### src/rtl/instruction_fetch_unit.sv
// IF stage: owns the PC, addresses the combinational instruction ROM and fills the IF/ID register.
// Optional IFU_PERF_CNT_EN adds fetch_count/stall_count performance counters.
`default_nettype none

module instruction_fetch_unit #(
  parameter logic [31:0] RESET_PC = 32'h0000_0000,
  parameter int          PC_STEP  = 4
) (
  input  logic        clk,
  input  logic        rst,
  input  logic        freeze,
  input  logic        flush,
  input  logic        branch_taken,
  input  logic [31:0] branch_addr,
  output logic [31:0] imem_pc,
  input  logic [31:0] imem_inst,
  output logic [31:0] if_id_pc,
  output logic [31:0] if_id_inst,
  output logic        if_id_valid
`ifdef IFU_PERF_CNT_EN
  ,
  output logic [31:0] fetch_count,
  output logic [31:0] stall_count
`endif
);

  typedef enum logic [1:0] {
    BOOT  = 2'd0,
    RUN   = 2'd1,
    STALL = 2'd2
  } state_t;

  state_t      state;
  logic [31:0] pc;
  logic [31:0] pc_seq;

  assign imem_pc = pc;
  assign pc_seq  = pc + 32'(PC_STEP);

  always_ff @(posedge clk) begin
    if (rst) begin
      state       <= BOOT;
      pc          <= RESET_PC;
      if_id_pc    <= 32'h0;
      if_id_inst  <= 32'h0;
      if_id_valid <= 1'b0;
`ifdef IFU_PERF_CNT_EN
      fetch_count <= 32'h0;
      stall_count <= 32'h0;
`endif
    end else if (state == BOOT) begin
      // One settling cycle: PC held and IF/ID stays a bubble.
      state <= RUN;
    end else begin
      if (branch_taken) begin
        pc    <= {branch_addr[31:2], 2'b00};
        state <= RUN;
      end else if (freeze) begin
        state <= STALL;
      end else begin
        pc    <= pc_seq;
        state <= RUN;
      end

      // A redirect squashes the word fetched this cycle, even under freeze.
      if (flush || branch_taken) begin
        if_id_pc    <= 32'h0;
        if_id_inst  <= 32'h0;
        if_id_valid <= 1'b0;
      end else if (!freeze) begin
        if_id_pc    <= pc_seq;
        if_id_inst  <= imem_inst;
        if_id_valid <= 1'b1;
`ifdef IFU_PERF_CNT_EN
        fetch_count <= fetch_count + 32'd1;
`endif
      end

`ifdef IFU_PERF_CNT_EN
      if (state == STALL) begin
        stall_count <= stall_count + 32'd1;
      end
`endif
    end
  end

endmodule

`default_nettype wire
### config.mk
export PLATFORM = asap7
export DESIGN_NAME = instruction_fetch_unit
export DESIGN_NICKNAME = d
export VERILOG_FILES = /design/src/rtl/instruction_fetch_unit.sv
export SDC_FILE = /design/constraint.sdc
export NUM_CORES = 1
export LEC_CHECK = 0
export BUFFER_PORTS_ARGS = -buffer_cell BUFx2_ASAP7_75t_R
export CAP_MARGIN = 20
export CORE_ASPECT_RATIO = 1.1
export CORE_UTILIZATION = 40
export CORNER = WC
export DETAILED_ROUTE_END_ITERATION = 7
export MAX_ROUTING_LAYER = M5
export PLACE_DENSITY = 0.65
export SLEW_MARGIN = 0
export SYNTH_ARGS = -nofsm -noshare
export SYNTH_HDL_FRONTEND = slang
export SYNTH_SLANG_ARGS = --single-unit
### constraint.sdc
# times in ps, capacitances in fF
create_clock -name clk -period 644 [get_ports clk]
set_input_delay 32.2 -clock clk [delete_from_list [all_inputs] [get_ports clk]]
set_output_delay 32.2 -clock clk [all_outputs]
set_load 5 [all_outputs]
### asap7_excerpts/config.mk
# Excerpt of asap7/config.mk
# A value set with ?= is a default, which the design's own settings replace.
export DONT_USE_CELLS          = *x1p*_ASAP7* *xp*_ASAP7*
export DONT_USE_CELLS          += SDF* ICG*
export IO_PLACER_H             ?= M4
export IO_PLACER_V             ?= M5
export MIN_ROUTING_LAYER       ?= M2
export MIN_CLK_ROUTING_LAYER   ?= M4
export MAX_ROUTING_LAYER       ?= M7
### asap7_excerpts/tech.lef
# Excerpt of asap7/lef/asap7_tech_1x_201209.lef
LAYER M2
  TYPE ROUTING ;
  DIRECTION HORIZONTAL ;
  WIDTH 0.018 ;
  PITCH 0.045 0.036 ;
END M2
LAYER M3
  TYPE ROUTING ;
  DIRECTION VERTICAL ;
  PITCH 0.036 ;
  WIDTH 0.018 ;
END M3
LAYER M4
  TYPE ROUTING ;
  DIRECTION HORIZONTAL ;
  PITCH 0.048 ;
  WIDTH 0.024 ;
END M4
LAYER M5
  TYPE ROUTING ;
  DIRECTION VERTICAL ;
  PITCH 0.048 ;
  WIDTH 0.024 ;
END M5
LAYER M6
  TYPE ROUTING ;
  DIRECTION HORIZONTAL ;
  PITCH 0.064 ;
  WIDTH 0.032 ;
END M6
LAYER M7
  TYPE ROUTING ;
  DIRECTION VERTICAL ;
  PITCH 0.064 ;
  WIDTH 0.032 ;
  TYPE ROUTING ;
  DIRECTION VERTICAL ;
END M7
# Excerpt of asap7/lef/asap7sc7p5t_28_R_1x_220121a.lef
SITE asap7sc7p5t
  CLASS CORE ;
  SIZE 0.054 BY 0.270 ;
END asap7sc7p5t
### asap7_excerpts/setRC.tcl
# Excerpt of asap7/setRC.tcl
# Resistance in kohm and capacitance in fF, per um of wire. Final timing uses extracted values instead.
set_layer_rc -layer M2 -resistance 4.62311E-02 -capacitance 1.84542E-01
set_layer_rc -layer M3 -resistance 3.63251E-02 -capacitance 1.53955E-01
set_layer_rc -layer M4 -resistance 2.03083E-02 -capacitance 1.89434E-01
set_layer_rc -layer M5 -resistance 1.93005E-02 -capacitance 1.71593E-01
set_layer_rc -layer M6 -resistance 1.18619E-02 -capacitance 1.76146E-01
set_layer_rc -layer M7 -resistance 1.25311E-02 -capacitance 1.47030E-01
set_wire_rc -signal -resistance 3.23151E-02 -capacitance 1.73323E-01
set_wire_rc -clock -resistance 5.13971E-02 -capacitance 1.44549E-01
### asap7_excerpts/cells.lib
/* Excerpt of the cell library that the flow read, with its values unchanged. It holds, for a
   selection of cell families, the type with the most instances after synthesis (run 1). It also
   covers part of the worst setup path after layout (run 1). Some of that path's arcs have their
   delay table, in full. Units and nominal conditions, the same in each file, are given once.
   Everything else is left out. */
/* asap7/lib/NLDM/asap7sc7p5t_INVBUF_RVT_SS_nldm_220122.lib.gz */
library (asap7sc7p5t_INVBUF_RVT_SS_nldm_211120) {
  delay_model : table_lookup;
  capacitive_load_unit (1,ff);
  leakage_power_unit : "1pW";
  time_unit : "1ps";
  voltage_unit : "1V";
  nom_temperature : 100;
  nom_voltage : 0.63;
  operating_conditions (PVT_0P63V_100C) {
    process : 1;
    temperature : 100;
    voltage : 0.63;
  }
  cell (BUFx2_ASAP7_75t_R) {
    area : 0.0729;
    leakage_power () {
      value : 1885.9;
    }
    pin (Y) {
      direction : output;
      function : "A";
    }
    pin (A) {
      direction : input;
      capacitance : 0.5065;
      rise_capacitance : 0.5065;
      fall_capacitance : 0.506375;
    }
  }
  cell (INVx1_ASAP7_75t_R) {
    area : 0.04374;
    leakage_power () {
      value : 707.158;
    }
    pin (Y) {
      direction : output;
      function : "!A";
    }
    pin (A) {
      direction : input;
      capacitance : 0.578766;
      rise_capacitance : 0.578766;
      fall_capacitance : 0.578112;
    }
  }
}
/* asap7/lib/NLDM/asap7sc7p5t_SEQ_RVT_SS_nldm_220123.lib */
library (asap7sc7p5t_SEQ_RVT_SS_nldm_220123) {
  lu_table_template (delay_template_7x7) {
    variable_1 : input_net_transition;
    variable_2 : total_output_net_capacitance;
  }
  cell (DFFHQNx1_ASAP7_75t_R) {
    area : 0.2916;
    leakage_power () {
      value : 3148.24;
    }
    pin (QN) {
      direction : output;
      function : "IQN";
      timing () {
        related_pin : "CLK";
        timing_sense : non_unate;
        timing_type : rising_edge;
        cell_fall (delay_template_7x7) {
          index_1 ("5, 10, 20, 40, 80, 160, 320");
          index_2 ("0.72, 1.44, 2.88, 5.76, 11.52, 23.04, 46.08");
          values ( \
            "68.9433, 77.2515, 90.3294, 109.369, 140.568, 197.644, 309.42", \
            "70.7562, 79.0601, 92.1511, 111.196, 142.39, 199.458, 311.233", \
            "74.375, 82.6789, 95.7604, 114.813, 145.952, 203.077, 314.854", \
            "81.2066, 89.5065, 102.591, 121.647, 152.842, 209.916, 321.694", \
            "91.8459, 100.137, 113.216, 132.27, 163.476, 220.554, 332.333", \
            "106.723, 115.02, 128.135, 147.19, 178.431, 235.508, 347.295", \
            "127.73, 135.986, 149.019, 168.13, 199.333, 256.593, 368.331" \
          );
        }
      }
    }
    pin (CLK) {
      direction : input;
      capacitance : 0.446638;
      rise_capacitance : 0.446567;
      fall_capacitance : 0.446638;
    }
    pin (D) {
      direction : input;
      capacitance : 0.524726;
      rise_capacitance : 0.524726;
      fall_capacitance : 0.518657;
    }
    ff (IQN,IQNN) {
      clocked_on : "CLK";
      next_state : "!D";
    }
  }
}
/* asap7/lib/NLDM/asap7sc7p5t_SIMPLE_RVT_SS_nldm_211120.lib.gz */
library (asap7sc7p5t_SIMPLE_RVT_SS_nldm_211120) {
  lu_table_template (delay_template_7x7_x1) {
    variable_1 : input_net_transition;
    variable_2 : total_output_net_capacitance;
  }
  cell (AND2x2_ASAP7_75t_R) {
    area : 0.08748;
    leakage_power () {
      value : 2258.46;
    }
    pin (Y) {
      direction : output;
      function : "(A * B)";
    }
    pin (A) {
      direction : input;
      capacitance : 0.447496;
      rise_capacitance : 0.447496;
      fall_capacitance : 0.437154;
    }
    pin (B) {
      direction : input;
      capacitance : 0.490388;
      rise_capacitance : 0.489888;
      fall_capacitance : 0.490388;
    }
  }
  cell (NAND3x1_ASAP7_75t_R) {
    area : 0.16038;
    pin (Y) {
      direction : output;
      function : "(!A) + (!B) + (!C)";
      timing () {
        related_pin : "B";
        timing_sense : negative_unate;
        timing_type : combinational;
        cell_rise (delay_template_7x7_x1) {
          index_1 ("5, 10, 20, 40, 80, 160, 320");
          index_2 ("0.72, 1.44, 2.88, 5.76, 11.52, 23.04, 46.08");
          values ( \
            "17.8856, 22.6981, 32.112, 50.7017, 87.6856, 161.503, 308.995", \
            "19.4659, 24.2594, 33.7513, 52.361, 89.4912, 163.404, 310.882", \
            "22.8095, 27.6863, 37.286, 55.9581, 92.9541, 166.677, 314.229", \
            "29.8894, 35.0387, 44.4757, 63.1964, 100.179, 174.217, 321.617", \
            "40.4237, 47.2895, 58.9992, 77.869, 115.599, 189.073, 336.35", \
            "55.1163, 64.6572, 80.6851, 105.953, 145.408, 219.279, 366.286", \
            "77.0123, 89.8436, 110.815, 145.966, 199.598, 281.312, 428.899" \
          );
        }
      }
    }
    pin (A) {
      direction : input;
      capacitance : 1.2053;
      rise_capacitance : 1.2042;
      fall_capacitance : 1.2053;
    }
    pin (B) {
      direction : input;
      capacitance : 1.17111;
      rise_capacitance : 1.17111;
      fall_capacitance : 1.12726;
    }
    pin (C) {
      direction : input;
      capacitance : 1.11928;
      rise_capacitance : 1.11928;
      fall_capacitance : 1.06684;
    }
  }
  cell (OR4x1_ASAP7_75t_R) {
    area : 0.10206;
    pin (Y) {
      direction : output;
      function : "(A) + (B) + (C) + (D)";
      timing () {
        related_pin : "D";
        timing_sense : positive_unate;
        timing_type : combinational;
        cell_fall (delay_template_7x7_x1) {
          index_1 ("5, 10, 20, 40, 80, 160, 320");
          index_2 ("0.72, 1.44, 2.88, 5.76, 11.52, 23.04, 46.08");
          values ( \
            "56.8821, 63.1783, 73.3117, 90.016, 119.582, 175.923, 287.422", \
            "57.9101, 64.2198, 74.318, 91.0416, 120.609, 176.954, 288.462", \
            "59.705, 66.0229, 76.118, 92.8381, 122.403, 178.752, 290.258", \
            "62.8918, 69.2171, 79.3043, 96.0238, 125.631, 181.93, 293.455", \
            "68.3739, 74.7798, 84.9038, 101.72, 131.353, 187.615, 299.114", \
            "75.2236, 81.9544, 92.5313, 109.861, 140.027, 196.596, 308.073", \
            "85.4376, 92.6479, 103.887, 121.816, 152.666, 209.758, 321.758" \
          );
        }
      }
    }
    pin (A) {
      direction : input;
      capacitance : 0.553988;
      rise_capacitance : 0.553988;
      fall_capacitance : 0.55117;
    }
    pin (B) {
      direction : input;
      capacitance : 0.50988;
      rise_capacitance : 0.503481;
      fall_capacitance : 0.50988;
    }
    pin (C) {
      direction : input;
      capacitance : 0.505853;
      rise_capacitance : 0.497947;
      fall_capacitance : 0.505853;
    }
    pin (D) {
      direction : input;
      capacitance : 0.524946;
      rise_capacitance : 0.515291;
      fall_capacitance : 0.524946;
    }
  }
}
After elaboration in Yosys (flattened, before gate mapping) --
Index checks and enable logic that the tools add are counted.
Cells by class: $add $sub $neg 1, eq/ne operators 2, muxes and demuxes 10, bitwise gates (word level) 1, reduce and logical (&&, ||, !) cells 5
Operators by type and width (number):
- $mux 32 | 5
- $add 32x3->32 const B | 1
- $mux 1 | 4
- $ne 2x1->1 const B | 2
- $reduce_and 2->1 | 2
- $reduce_or 3->1 | 1
- $logic_not 2->1 | 1
- $mux 2 | 1
- $logic_or 1x1->1 | 1
- $not 1->1 | 1
Storage, ports and cells: flip-flop bits (word level) 99, output and inout port bits 97, logic and storage cells 25

Longest topological paths before layout --
Gate-level depths: netlist (run 1).
depth after elaboration 3, mapped depth 9, gate-level depth less buffers 5

Least setup slack after synthesis (run 1) --
No wires, ideal clock.
kind register to register, from register pc[3], in the netlist imem_pc[3], to register if_id_pc[25], data arrival time 438.4 ps, data required time 614.1 ps, slack 175.7 ps, cell stages (with the launch flop) 8, clock period less this slack 468.3 ps, cell sequence DFFHQNx1 > OR4x1 > BUFx6f > OR3x1 > BUFx6f > OR4x1 > OR4x1 > NAND3x1
On the way: cells in the longest elaborated chain, start to end 3
Ends and longest elaborated chain:
- start, declared | RTL line 34 | logic [31:0] pc;
- start signal, assigned | RTL line 56 | pc <= {branch_addr[31:2], 2'b00};
- start signal, assigned | RTL line 61 | pc <= pc_seq;
- $add 32x3->32 | RTL line 38 | assign pc_seq = pc + 32'(PC_STEP);
- $mux 32 | RTL line 70 | end else if (!freeze) begin
- $mux 32 | RTL line 66 | if (flush || branch_taken) begin
- end signal, assigned | RTL line 71 | if_id_pc <= pc_seq;
- end, declared | RTL line 17 | output logic [31:0] if_id_pc,
No other way between the ends. The select of a mux whose other input is x is not followed. A chain may end at the register's enable or synchronous reset.

Worst setup path in the final report (run 1) --
from register pc[2], in the netlist imem_pc[2], to register if_id_pc[25]
The elaborated chain is that of the path after synthesis.

The excerpt's cells in the synthesized netlist (run 1) --
Cells by type:
- INVx1 | number 103, area of all instances 4.505 um^2
- DFFHQNx1 | number 95, area of all instances 27.702 um^2
- AND2x2 | number 55, area of all instances 4.811 um^2
- BUFx2 | number 54, area of all instances 3.937 um^2
- OR4x1 | number 20, area of all instances 2.041 um^2
- NAND3x1 | number 3, area of all instances 0.481 um^2
- other types (29) | number 280, area of all instances 31.376 um^2
- all cells | number 610, area of all instances 74.854 um^2

Slew, load and delay along the final worst setup path (run 1) --
Loads are pin plus wire capacitance. Wire resistance can move a delay away from a plain table lookup.
Start of the path: kind register to register, launch clock arrival 96.9 ps
Arcs:
- DFFHQNx1 | arc CLK->QN, edge in and out rise->fall, input wire delay 0.0 ps, input transition 45.0 ps, fanout 9, load capacitance 5.77 fF, arc delay 122.8 ps, output arrival 219.7 ps
- OR4x1 | arc A->Y, edge in and out fall->fall, input wire delay 0.6 ps, input transition 83.4 ps, fanout 8, load capacitance 6.80 fF, arc delay 106.3 ps, output arrival 326.6 ps
- OR3x1 | arc A->Y, edge in and out fall->fall, input wire delay 0.9 ps, input transition 85.9 ps, fanout 13, load capacitance 11.37 fF, arc delay 115.7 ps, output arrival 443.2 ps
- OR4x1 | arc C->Y, edge in and out fall->fall, input wire delay 4.3 ps, input transition 132.2 ps, fanout 1, load capacitance 0.63 fF, arc delay 73.5 ps, output arrival 520.9 ps
- OR4x1 | arc D->Y, edge in and out fall->fall, input wire delay 0.0 ps, input transition 23.2 ps, fanout 1, load capacitance 1.19 fF, arc delay 64.3 ps, output arrival 585.3 ps
- NAND3x1 | arc B->Y, edge in and out fall->rise, input wire delay 0.1 ps, input transition 30.8 ps, fanout 1, load capacitance 0.84 fF, arc delay 27.5 ps, output arrival 612.8 ps
End of the path: data arrival time 612.9 ps, data required time 719.5 ps, slack 106.6 ps

==> results.md, run 1 <==
* Setup violators final at 0
* VDD IR max at 0.000940 V
* TritonCTS buffer count at 9
* Internal power at 197 uW
* Crit end category: flip-flop
* Setup TNS at 0 ps
* # DRC at 0
* Top FF cell, synth: DFFHQNx1
* M2 usage at a little over a fifth
* Gr usage total at 11.7%
* Slowest stage cell on the critical path: DFFHQNx1
* Area of the mapped netlist at 74.9 sq um
* RR Endpoint: if_id_pc[25]
* Starting density of the core at 41.0%
* Routed Antenna Nets at 0
* CTS tree: done
* Pwr/cell area at ~3200 nW/um^2
* Fin nets at 848
* NetSw at just under 90 uW
* Tcrit/Tclk final at about 83%
* Clock Sinks at 95
* Least-Margin Pin Slew at between 200 and 300 ps
* Top cells by area, synth: DFFHQNx1, AND2x2, AO22x1
* Core Rows at 52
* Sw Ratio at 31.1%
* Worst r2r path cells at 5
* M3 usage at around 18%
* Synth Register Bits at 95
* R2R setup slack at 107 ps
* Layout Utilization at approximately half
* DP Cell Count at 822
* Crit path launch type: flip-flop
* Sequential area share after synthesis at 37.0%
* H-Tree Depth at 3
* Static Leak at between 1000 and 1500 nW
* Setup CP Type: flip-flop to flip-flop
* Die width at about 15 um
* DIE AREA at 246 sq um
* FMAX at roughly 1.9 GHz
* Synthesis-to-finish area growth at 21.7%
* CP dominant cell by count: OR4x1
* Largest stage delay, worst path at 123 ps
* CTS Buffer Depth at 2
* Final hold slack at 4.71 ps
* Slew Limit Fails at 0
* FILL cells at 988
* Arr. time, crit path at 613 ps
* Buffers on Ports at 159
* HP Class: input port to flip-flop
* Hold Path Depth at 4
* Busiest metal layer after global routing: M2
* # IOs at 166
* Critical path startpoint: imem_pc[2]
* Core Area at 183 sq um
* Register clock-pin slew on the reported worst setup and hold paths at 45 ps
* TritonRoute pass-1 iters at 4
* Final Wtd Congestion at 0.577
* Routed len/inst at 2.06 um
* Start of the worst register-to-register path: imem_pc[2]
* Crit path max fanout at 13
* DRT iter0 DRCs at 108
* Critical path's top delay family: simple AND/OR/NAND/NOR gates
* CP required at 720 ps
* Critical path buffers and inverters at 0
* Top-area cell type share of the netlist area at 37.0%
* Syn Area/Cell at 0.123 sq um
* Final hold violation count at 0
* Worst-path cell chain: OR4x1 > OR3x1 > OR4x1 > OR4x1 > NAND3x1
* DP HPWL at 1320 um
* Reg power frac at 51.7%
* Clock Latency Late Sink at 98 ps
* Synth unique cells at 35
* Cells after Synth at 610
* Final global-route overflow total at 0
* Period minus WS final at 537 ps
* Chip height at 16.3 um
* Ys async rst share at 0%
* RSZ-0062 raised after global routing: false
* WL final at around 1800 um
* Syn. warnings at 1
* Largest net degree at the start of global routing at 83
* Global-route wire length before repair at 2850 um
* Fraction of layout cells with a size suffix above 1 at 43.4%
* Status: finished clean
* Clk root buf: BUFx4
* Total vias in the final route at 5,932
* Vias per inst at about 6.7
* Max_cap viols at 0
* Comb power frac at about a fifth
* Vias in the first global route at 5,762
* Min-delay src: freeze
* Clock Skews at 7.61 ps
* Hold Path End: state[0]
* Fin cells at 888
* Slew headroom at 11.6%
* PostCTS Resize Cnt at 0
* Antenna cells at 0
* M4 usage at 2.33%
* Clk pwr share at between 20 and 30%
* Top cell type by total area after synthesis: DFFHQNx1
[kinds of logic (layout without fill, tap and decap cells)]
family	Yosys count	in the layout	share of synthesized area (%)
xor gates and xnor gates	7	7	1.50
other	1	4	0.0584
buffers and inverters	164	335	12.4
DFF	95	95	37.0
AOI/OAI and AO/OA	152	152	25.1
and+or+nand+nor	191	191	23.9
[metrics by stage]
stage          total power [mW]  setup slack (ps)  cell area (sq um)
6_report                  0.288               107               91.1
5_1_grt                   0.297              93.8               91.1
4_1_cts                   0.290               109               91.1
3_5_place_dp              0.209               117               85.5
3_3_place_gp              0.209               122               85.5
2_1_floorplan             0.196               176               75.0
[cell usage after synthesis, drive strengths merged, types with 2 or more instances]
library cell,instances
NAND3,3
OAI21,16
OA211,11
AND2,55
NOR3,5
INV,103
NAND2,15
OA31,3
AO221,3
AO22,36
BUF,61
AOI221,4
AOI21,23
OR5,5
AOI211,2
AO32,13
OA21,15
OR4,20
OR2,13
AO21,16
NOR2,17
AND3,12
DFFHQN,95
XNOR2,6
AND5,3
OR3,36
OAI22,8
AND4,7
[per-layer routing]
metal / up-vias / wire length, um
M6: 0 / 0
M4: 75 / 155
M7: - / 0
M2: 3102 / 761
M3: 363 / 848
M1: 2392 / -
M5: 0 / 67
[power by group through the flow]
stage / Sequential, mW / Combinational [mW] / Clock (mW)
finish: 0.149 / 0.0582 / 0.0807
global route: 0.149 / 0.0610 / 0.0870
CTS: 0.149 / 0.0584 / 0.0828
detailed placement: 0.155 / 0.0541 / 0
global placement: 0.155 / 0.0538 / 0
floorplan: 0.153 / 0.0434 / 0
[tightest hold or removal path, stage by stage]
cell and delay (ps):
BUFx2 19, BUFx2 25, AND3x1 37, NOR2x1 15
[what timing repair did]
item / 4_1_cts / 5_1_grt
endpoints found under the hold margin: 47 / 0
hold buffers: 50 / 0
setup endpoints to repair: 0 / 0
setup buffers: 0 / 0
[cell usage in the layout, fill, tap and decap left out, drive strengths merged, types with 16 or more instances in the layout]
| master | count |
|---|---|
| AO21 | 16 |
| OR3 | 36 |
| OAI21 | 16 |
| AOI21 | 23 |
| NOR2 | 17 |
| INV | 108 |
| AO22 | 36 |
| DFFHQN | 95 |
| BUF | 226 |
| AND2 | 55 |
| OR4 | 20 |
[worst max-delay path by stage]
stage | slack [ps] | to | cells past startpoint
2_1_floorplan | 176 | if_id_pc[25] | 7
3_3_place_gp | 122 | if_id_pc[25] | 5
3_5_place_dp | 117 | if_id_pc[31] | 5
4_1_cts | 109 | if_id_pc[25] | 5
5_1_grt | 94 | if_id_pc[25] | 5
6_report | 107 | if_id_pc[25] | 5
[flip-flops by register name (all words and copies together) (netlist names)]
signal	cells
if_id_inst	32
if_id_pc	30
if_id_valid	1
imem_pc	30
state	2
[final cells by class]
type | instances | area (sq um) | share of cell area [%]
multi-input cells | 350 | 37.8 | 41.5
flip-flops and latches | 95 | 27.7 | 30.4
repair buffers | 216 | 15.8 | 17.4
inverters | 103 | 4.55 | 4.99
well taps | 104 | 3.03 | 3.33
clock buffers | 10 | 1.12 | 1.23
clock inverters | 6 | 0.831 | 0.912
tie cells | 4 | 0.175 | 0.192
Note: power is estimated with default switching activity, not from simulation.
==> run 2: changes to the inputs <==
--- a/config.mk
+++ b/config.mk
@@ -5,6 +5,7 @@
 export SDC_FILE = /design/constraint.sdc
 export NUM_CORES = 1
 export LEC_CHECK = 0
+export ABC_AREA = 1
 export BUFFER_PORTS_ARGS = -buffer_cell BUFx2_ASAP7_75t_R
 export CAP_MARGIN = 20
 export CORE_ASPECT_RATIO = 1.1
@@ -12,7 +13,7 @@
 export CORNER = WC
 export DETAILED_ROUTE_END_ITERATION = 7
 export MAX_ROUTING_LAYER = M5
-export PLACE_DENSITY = 0.65
+export PLACE_DENSITY = 0.64
 export SLEW_MARGIN = 0
 export SYNTH_ARGS = -nofsm -noshare
 export SYNTH_HDL_FRONTEND = slang
==> constraint.sdc (replaced) <==
# times in ps, capacitances in fF
create_clock -name clk -period 500 [get_ports clk]
set_input_delay 25 -clock clk [delete_from_list [all_inputs] [get_ports clk]]
set_output_delay 25 -clock clk [all_outputs]
set_load 5 [all_outputs]
==> results.md, run 2 <==
* TritonRoute pass-1 iters at 4
* Arr. time, crit path at 519 ps
* Synth unique cells at 30
* Hold Path End: imem_pc[21]
* Largest net degree at the start of global routing at 46
* Wire length on M2 at 760 um
* Fraction of layout cells with a size suffix above 1 at between 40% and 50%
* Crit end category: flip-flop
* Starting density of the core at between 40% and 50%
* Vias in the first global route at ~6,400
* Adder-cell share of the synthesized area at 0%
* Cells after Synth at 657
* Most common cell after layout, fill and taps aside: BUFx2
* Ys async rst share at 0%
* Total vias in the final route at 6,258
* Routed Antenna Nets at 0
* Setup Slack @ Placement at 69.4 ps
* Compound-gate portion of the synthesized area at 25.1%
* Fin nets at 981
* CTS tree: done
* Most frequent cells in the layout: BUFx2, INVx1, DFFHQNx1
* VDD IR max at between 0.001 and 0.0015 V
* M4 WL at roughly 140 um
* FMAX at 2.27 GHz
* Top Metal Used: M5
* Routed len/inst at 1.86 um
* Xor/xnor cell area share of the yosys netlist at 2.60%
* Hold Path Depth at 5
* Period minus WS final at 441 ps
* Min-delay src: branch_addr[21]
* Start of the worst register-to-register path: state[1]
* Sequential area share after synthesis at 34.4%
* CTS Buffer Depth at 2
* Crit path max fanout at 42
* Crit path launch type: flip-flop
* RSZ-0062 raised after global routing: false
* FILL cells at slightly above 1,000
* Top cells by area, synth: DFFHQNx1, AOI21x1, NAND2x1
* Least-Margin Pin Slew at about 200 ps
* Final Wtd Congestion at 0.595
* Top-area cell type share of the netlist area at approximately a third
* DIE AREA at 262 sq um
* Critical path startpoint: state[1]
* TritonCTS buffer count at 9
* Global-route wire length before repair at 3030 um
* PostCTS Resize Cnt at 0
* H-Tree Depth at 3
* Core Area at 197 sq um
* Area of the mapped netlist at 80.6 sq um
* Status: finished clean
* Slew Limit Fails at 0
* # IOs at approximately 170
* Core Rows at 54
* Clock Skews at 9.87 ps
* CP required at 578 ps
* Clk root buf: BUFx4
* Antenna cells at 0
* Clock Sinks at 95
* Most numerous cell in the Yosys netlist: INVx1
* Final global-route overflow total at 0
* DRT iter0 DRCs at 95
* Chip height at 16.9 um
* Vias per inst at roughly 6
* Syn. warnings at 1
* Max_cap viols at 0
* Worst r2r path cells at 6
* Layout Utilization at 52.7%
* Setup CP Type: flip-flop to flip-flop
* Final WS setup at 58.8 ps
* Post-synthesis simple-gate area fraction at 27.8%
* HP Class: input port to flip-flop
* Max reg flops at 32
* Setup TNS at 0 ps
* Synth Register Bits at 95
* # DRC at 0
* Top cell type by total area after synthesis: DFFHQNx1
* Final hold violation count at 0
* Slew headroom at a little over a third
* RR Endpoint: if_id_inst[28]
* WL final at 1900 um
* Top FF cell, synth: DFFHQNx1
* Synthesis-to-finish area growth at 28.8%
* Setup violators final at 0
* Biggest register: if_id_inst
* Clock Latency Late Sink at 100 ps
* Static Leak at around 1300 nW
* Pwr/cell area at 4020 nW/um^2
* DR WL M3 at 930 um
* Syn Area/Cell at between 0.1 and 0.15 sq um
* Area of the multi-input gates at 44.7 sq um
* Register clock-pin slew on the reported worst setup and hold paths at 51 ps
* DP HPWL at 1370 um
* Register area at 27.7 sq um
* Main combinational cell family by area after synthesis: simple AND/OR/NAND/NOR gates
* Buffers on Ports at 159
* Gr usage total at a little under an eighth
* Tcrit/Tclk final at approximately nine tenths
* Die width at 15.5 um
* R2R setup slack at 59 ps
* Synth top cells by count: INVx1, DFFHQNx1, AOI21x1, NAND2x1, AND2x2
==> run 2: worst max path at each step <==
stage | end | slack, ps
finish | if_id_inst[28] | 59
floorplan | imem_pc[10] | 122
global placement | if_id_inst[18] | 74
CTS | if_id_inst[28] | 61
global route | if_id_inst[27] | 41
detailed placement | if_id_inst[28] | 69
==> run 2: where the power goes <==
part	switching, mW	total (mW)	internal (mW)	leakage [nW]
Clock	0.0701	0.125	0.0549	40.1
Sequential	0.00882	0.195	0.186	249
Combinational	0.0543	0.0970	0.0417	970
==> run 2: metrics by stage <==
stage | hold WS (ps) | cell area (sq um) | total power, mW | std cells
after floorplan | 38.0 | 80.7 | 0.269 | 660
final | 5.35 | 104 | 0.417 | 1025
after detailed placement | 68.2 | 92.9 | 0.289 | 898
after global placement | 67.6 | 92.9 | 0.288 | 898
after global routing | 0.0947 | 104 | 0.430 | 1025
after CTS | 0.175 | 103 | 0.418 | 1008
==> run 2: per-layer routing <==
| layer | track usage [%] | vias up |
|---|---|---|
| M7 | - | - |
| M6 | - | 0 |
| M5 | 2.87 | 0 |
| M4 | 1.89 | 82 |
| M3 | 18.3 | 329 |
| M2 | 19.8 | 3264 |
| M1 | - | 2583 |
==> run 2: final cells by class <==
cell class / count / share of cell area [%]
repair buffers: 280 / 19.8
clock inverters: 5 / 1.18
clock buffers: 11 / 1.50
tie cells: 4 / 0.169
multi-input cells: 416 / 43.1
inverters: 106 / 4.55
flip-flops and latches: 95 / 26.7
well taps: 108 / 3.03
==> run 2: timing repair <==
| item | CTS | global route |
|---|---|---|
| endpoints found under the hold margin | 58 | 17 |
| setup buffers | 0 | 0 |
| hold buffers | 94 | 17 |
==> run 2: kinds of logic after synthesis <==
family,after synthesis
flops,95
xor+xnor,13
buf+inv,145
simple gates,223
other cells,1
compound gates,180
==> run 2: critical path: stages, from the launching register on <==
cell and delay, ps:
DFFHQNx1 81, AND2x2 43, NOR2x2 44, AND3x1 54, BUFx2 100, AO22x1 60, AND2x2 32
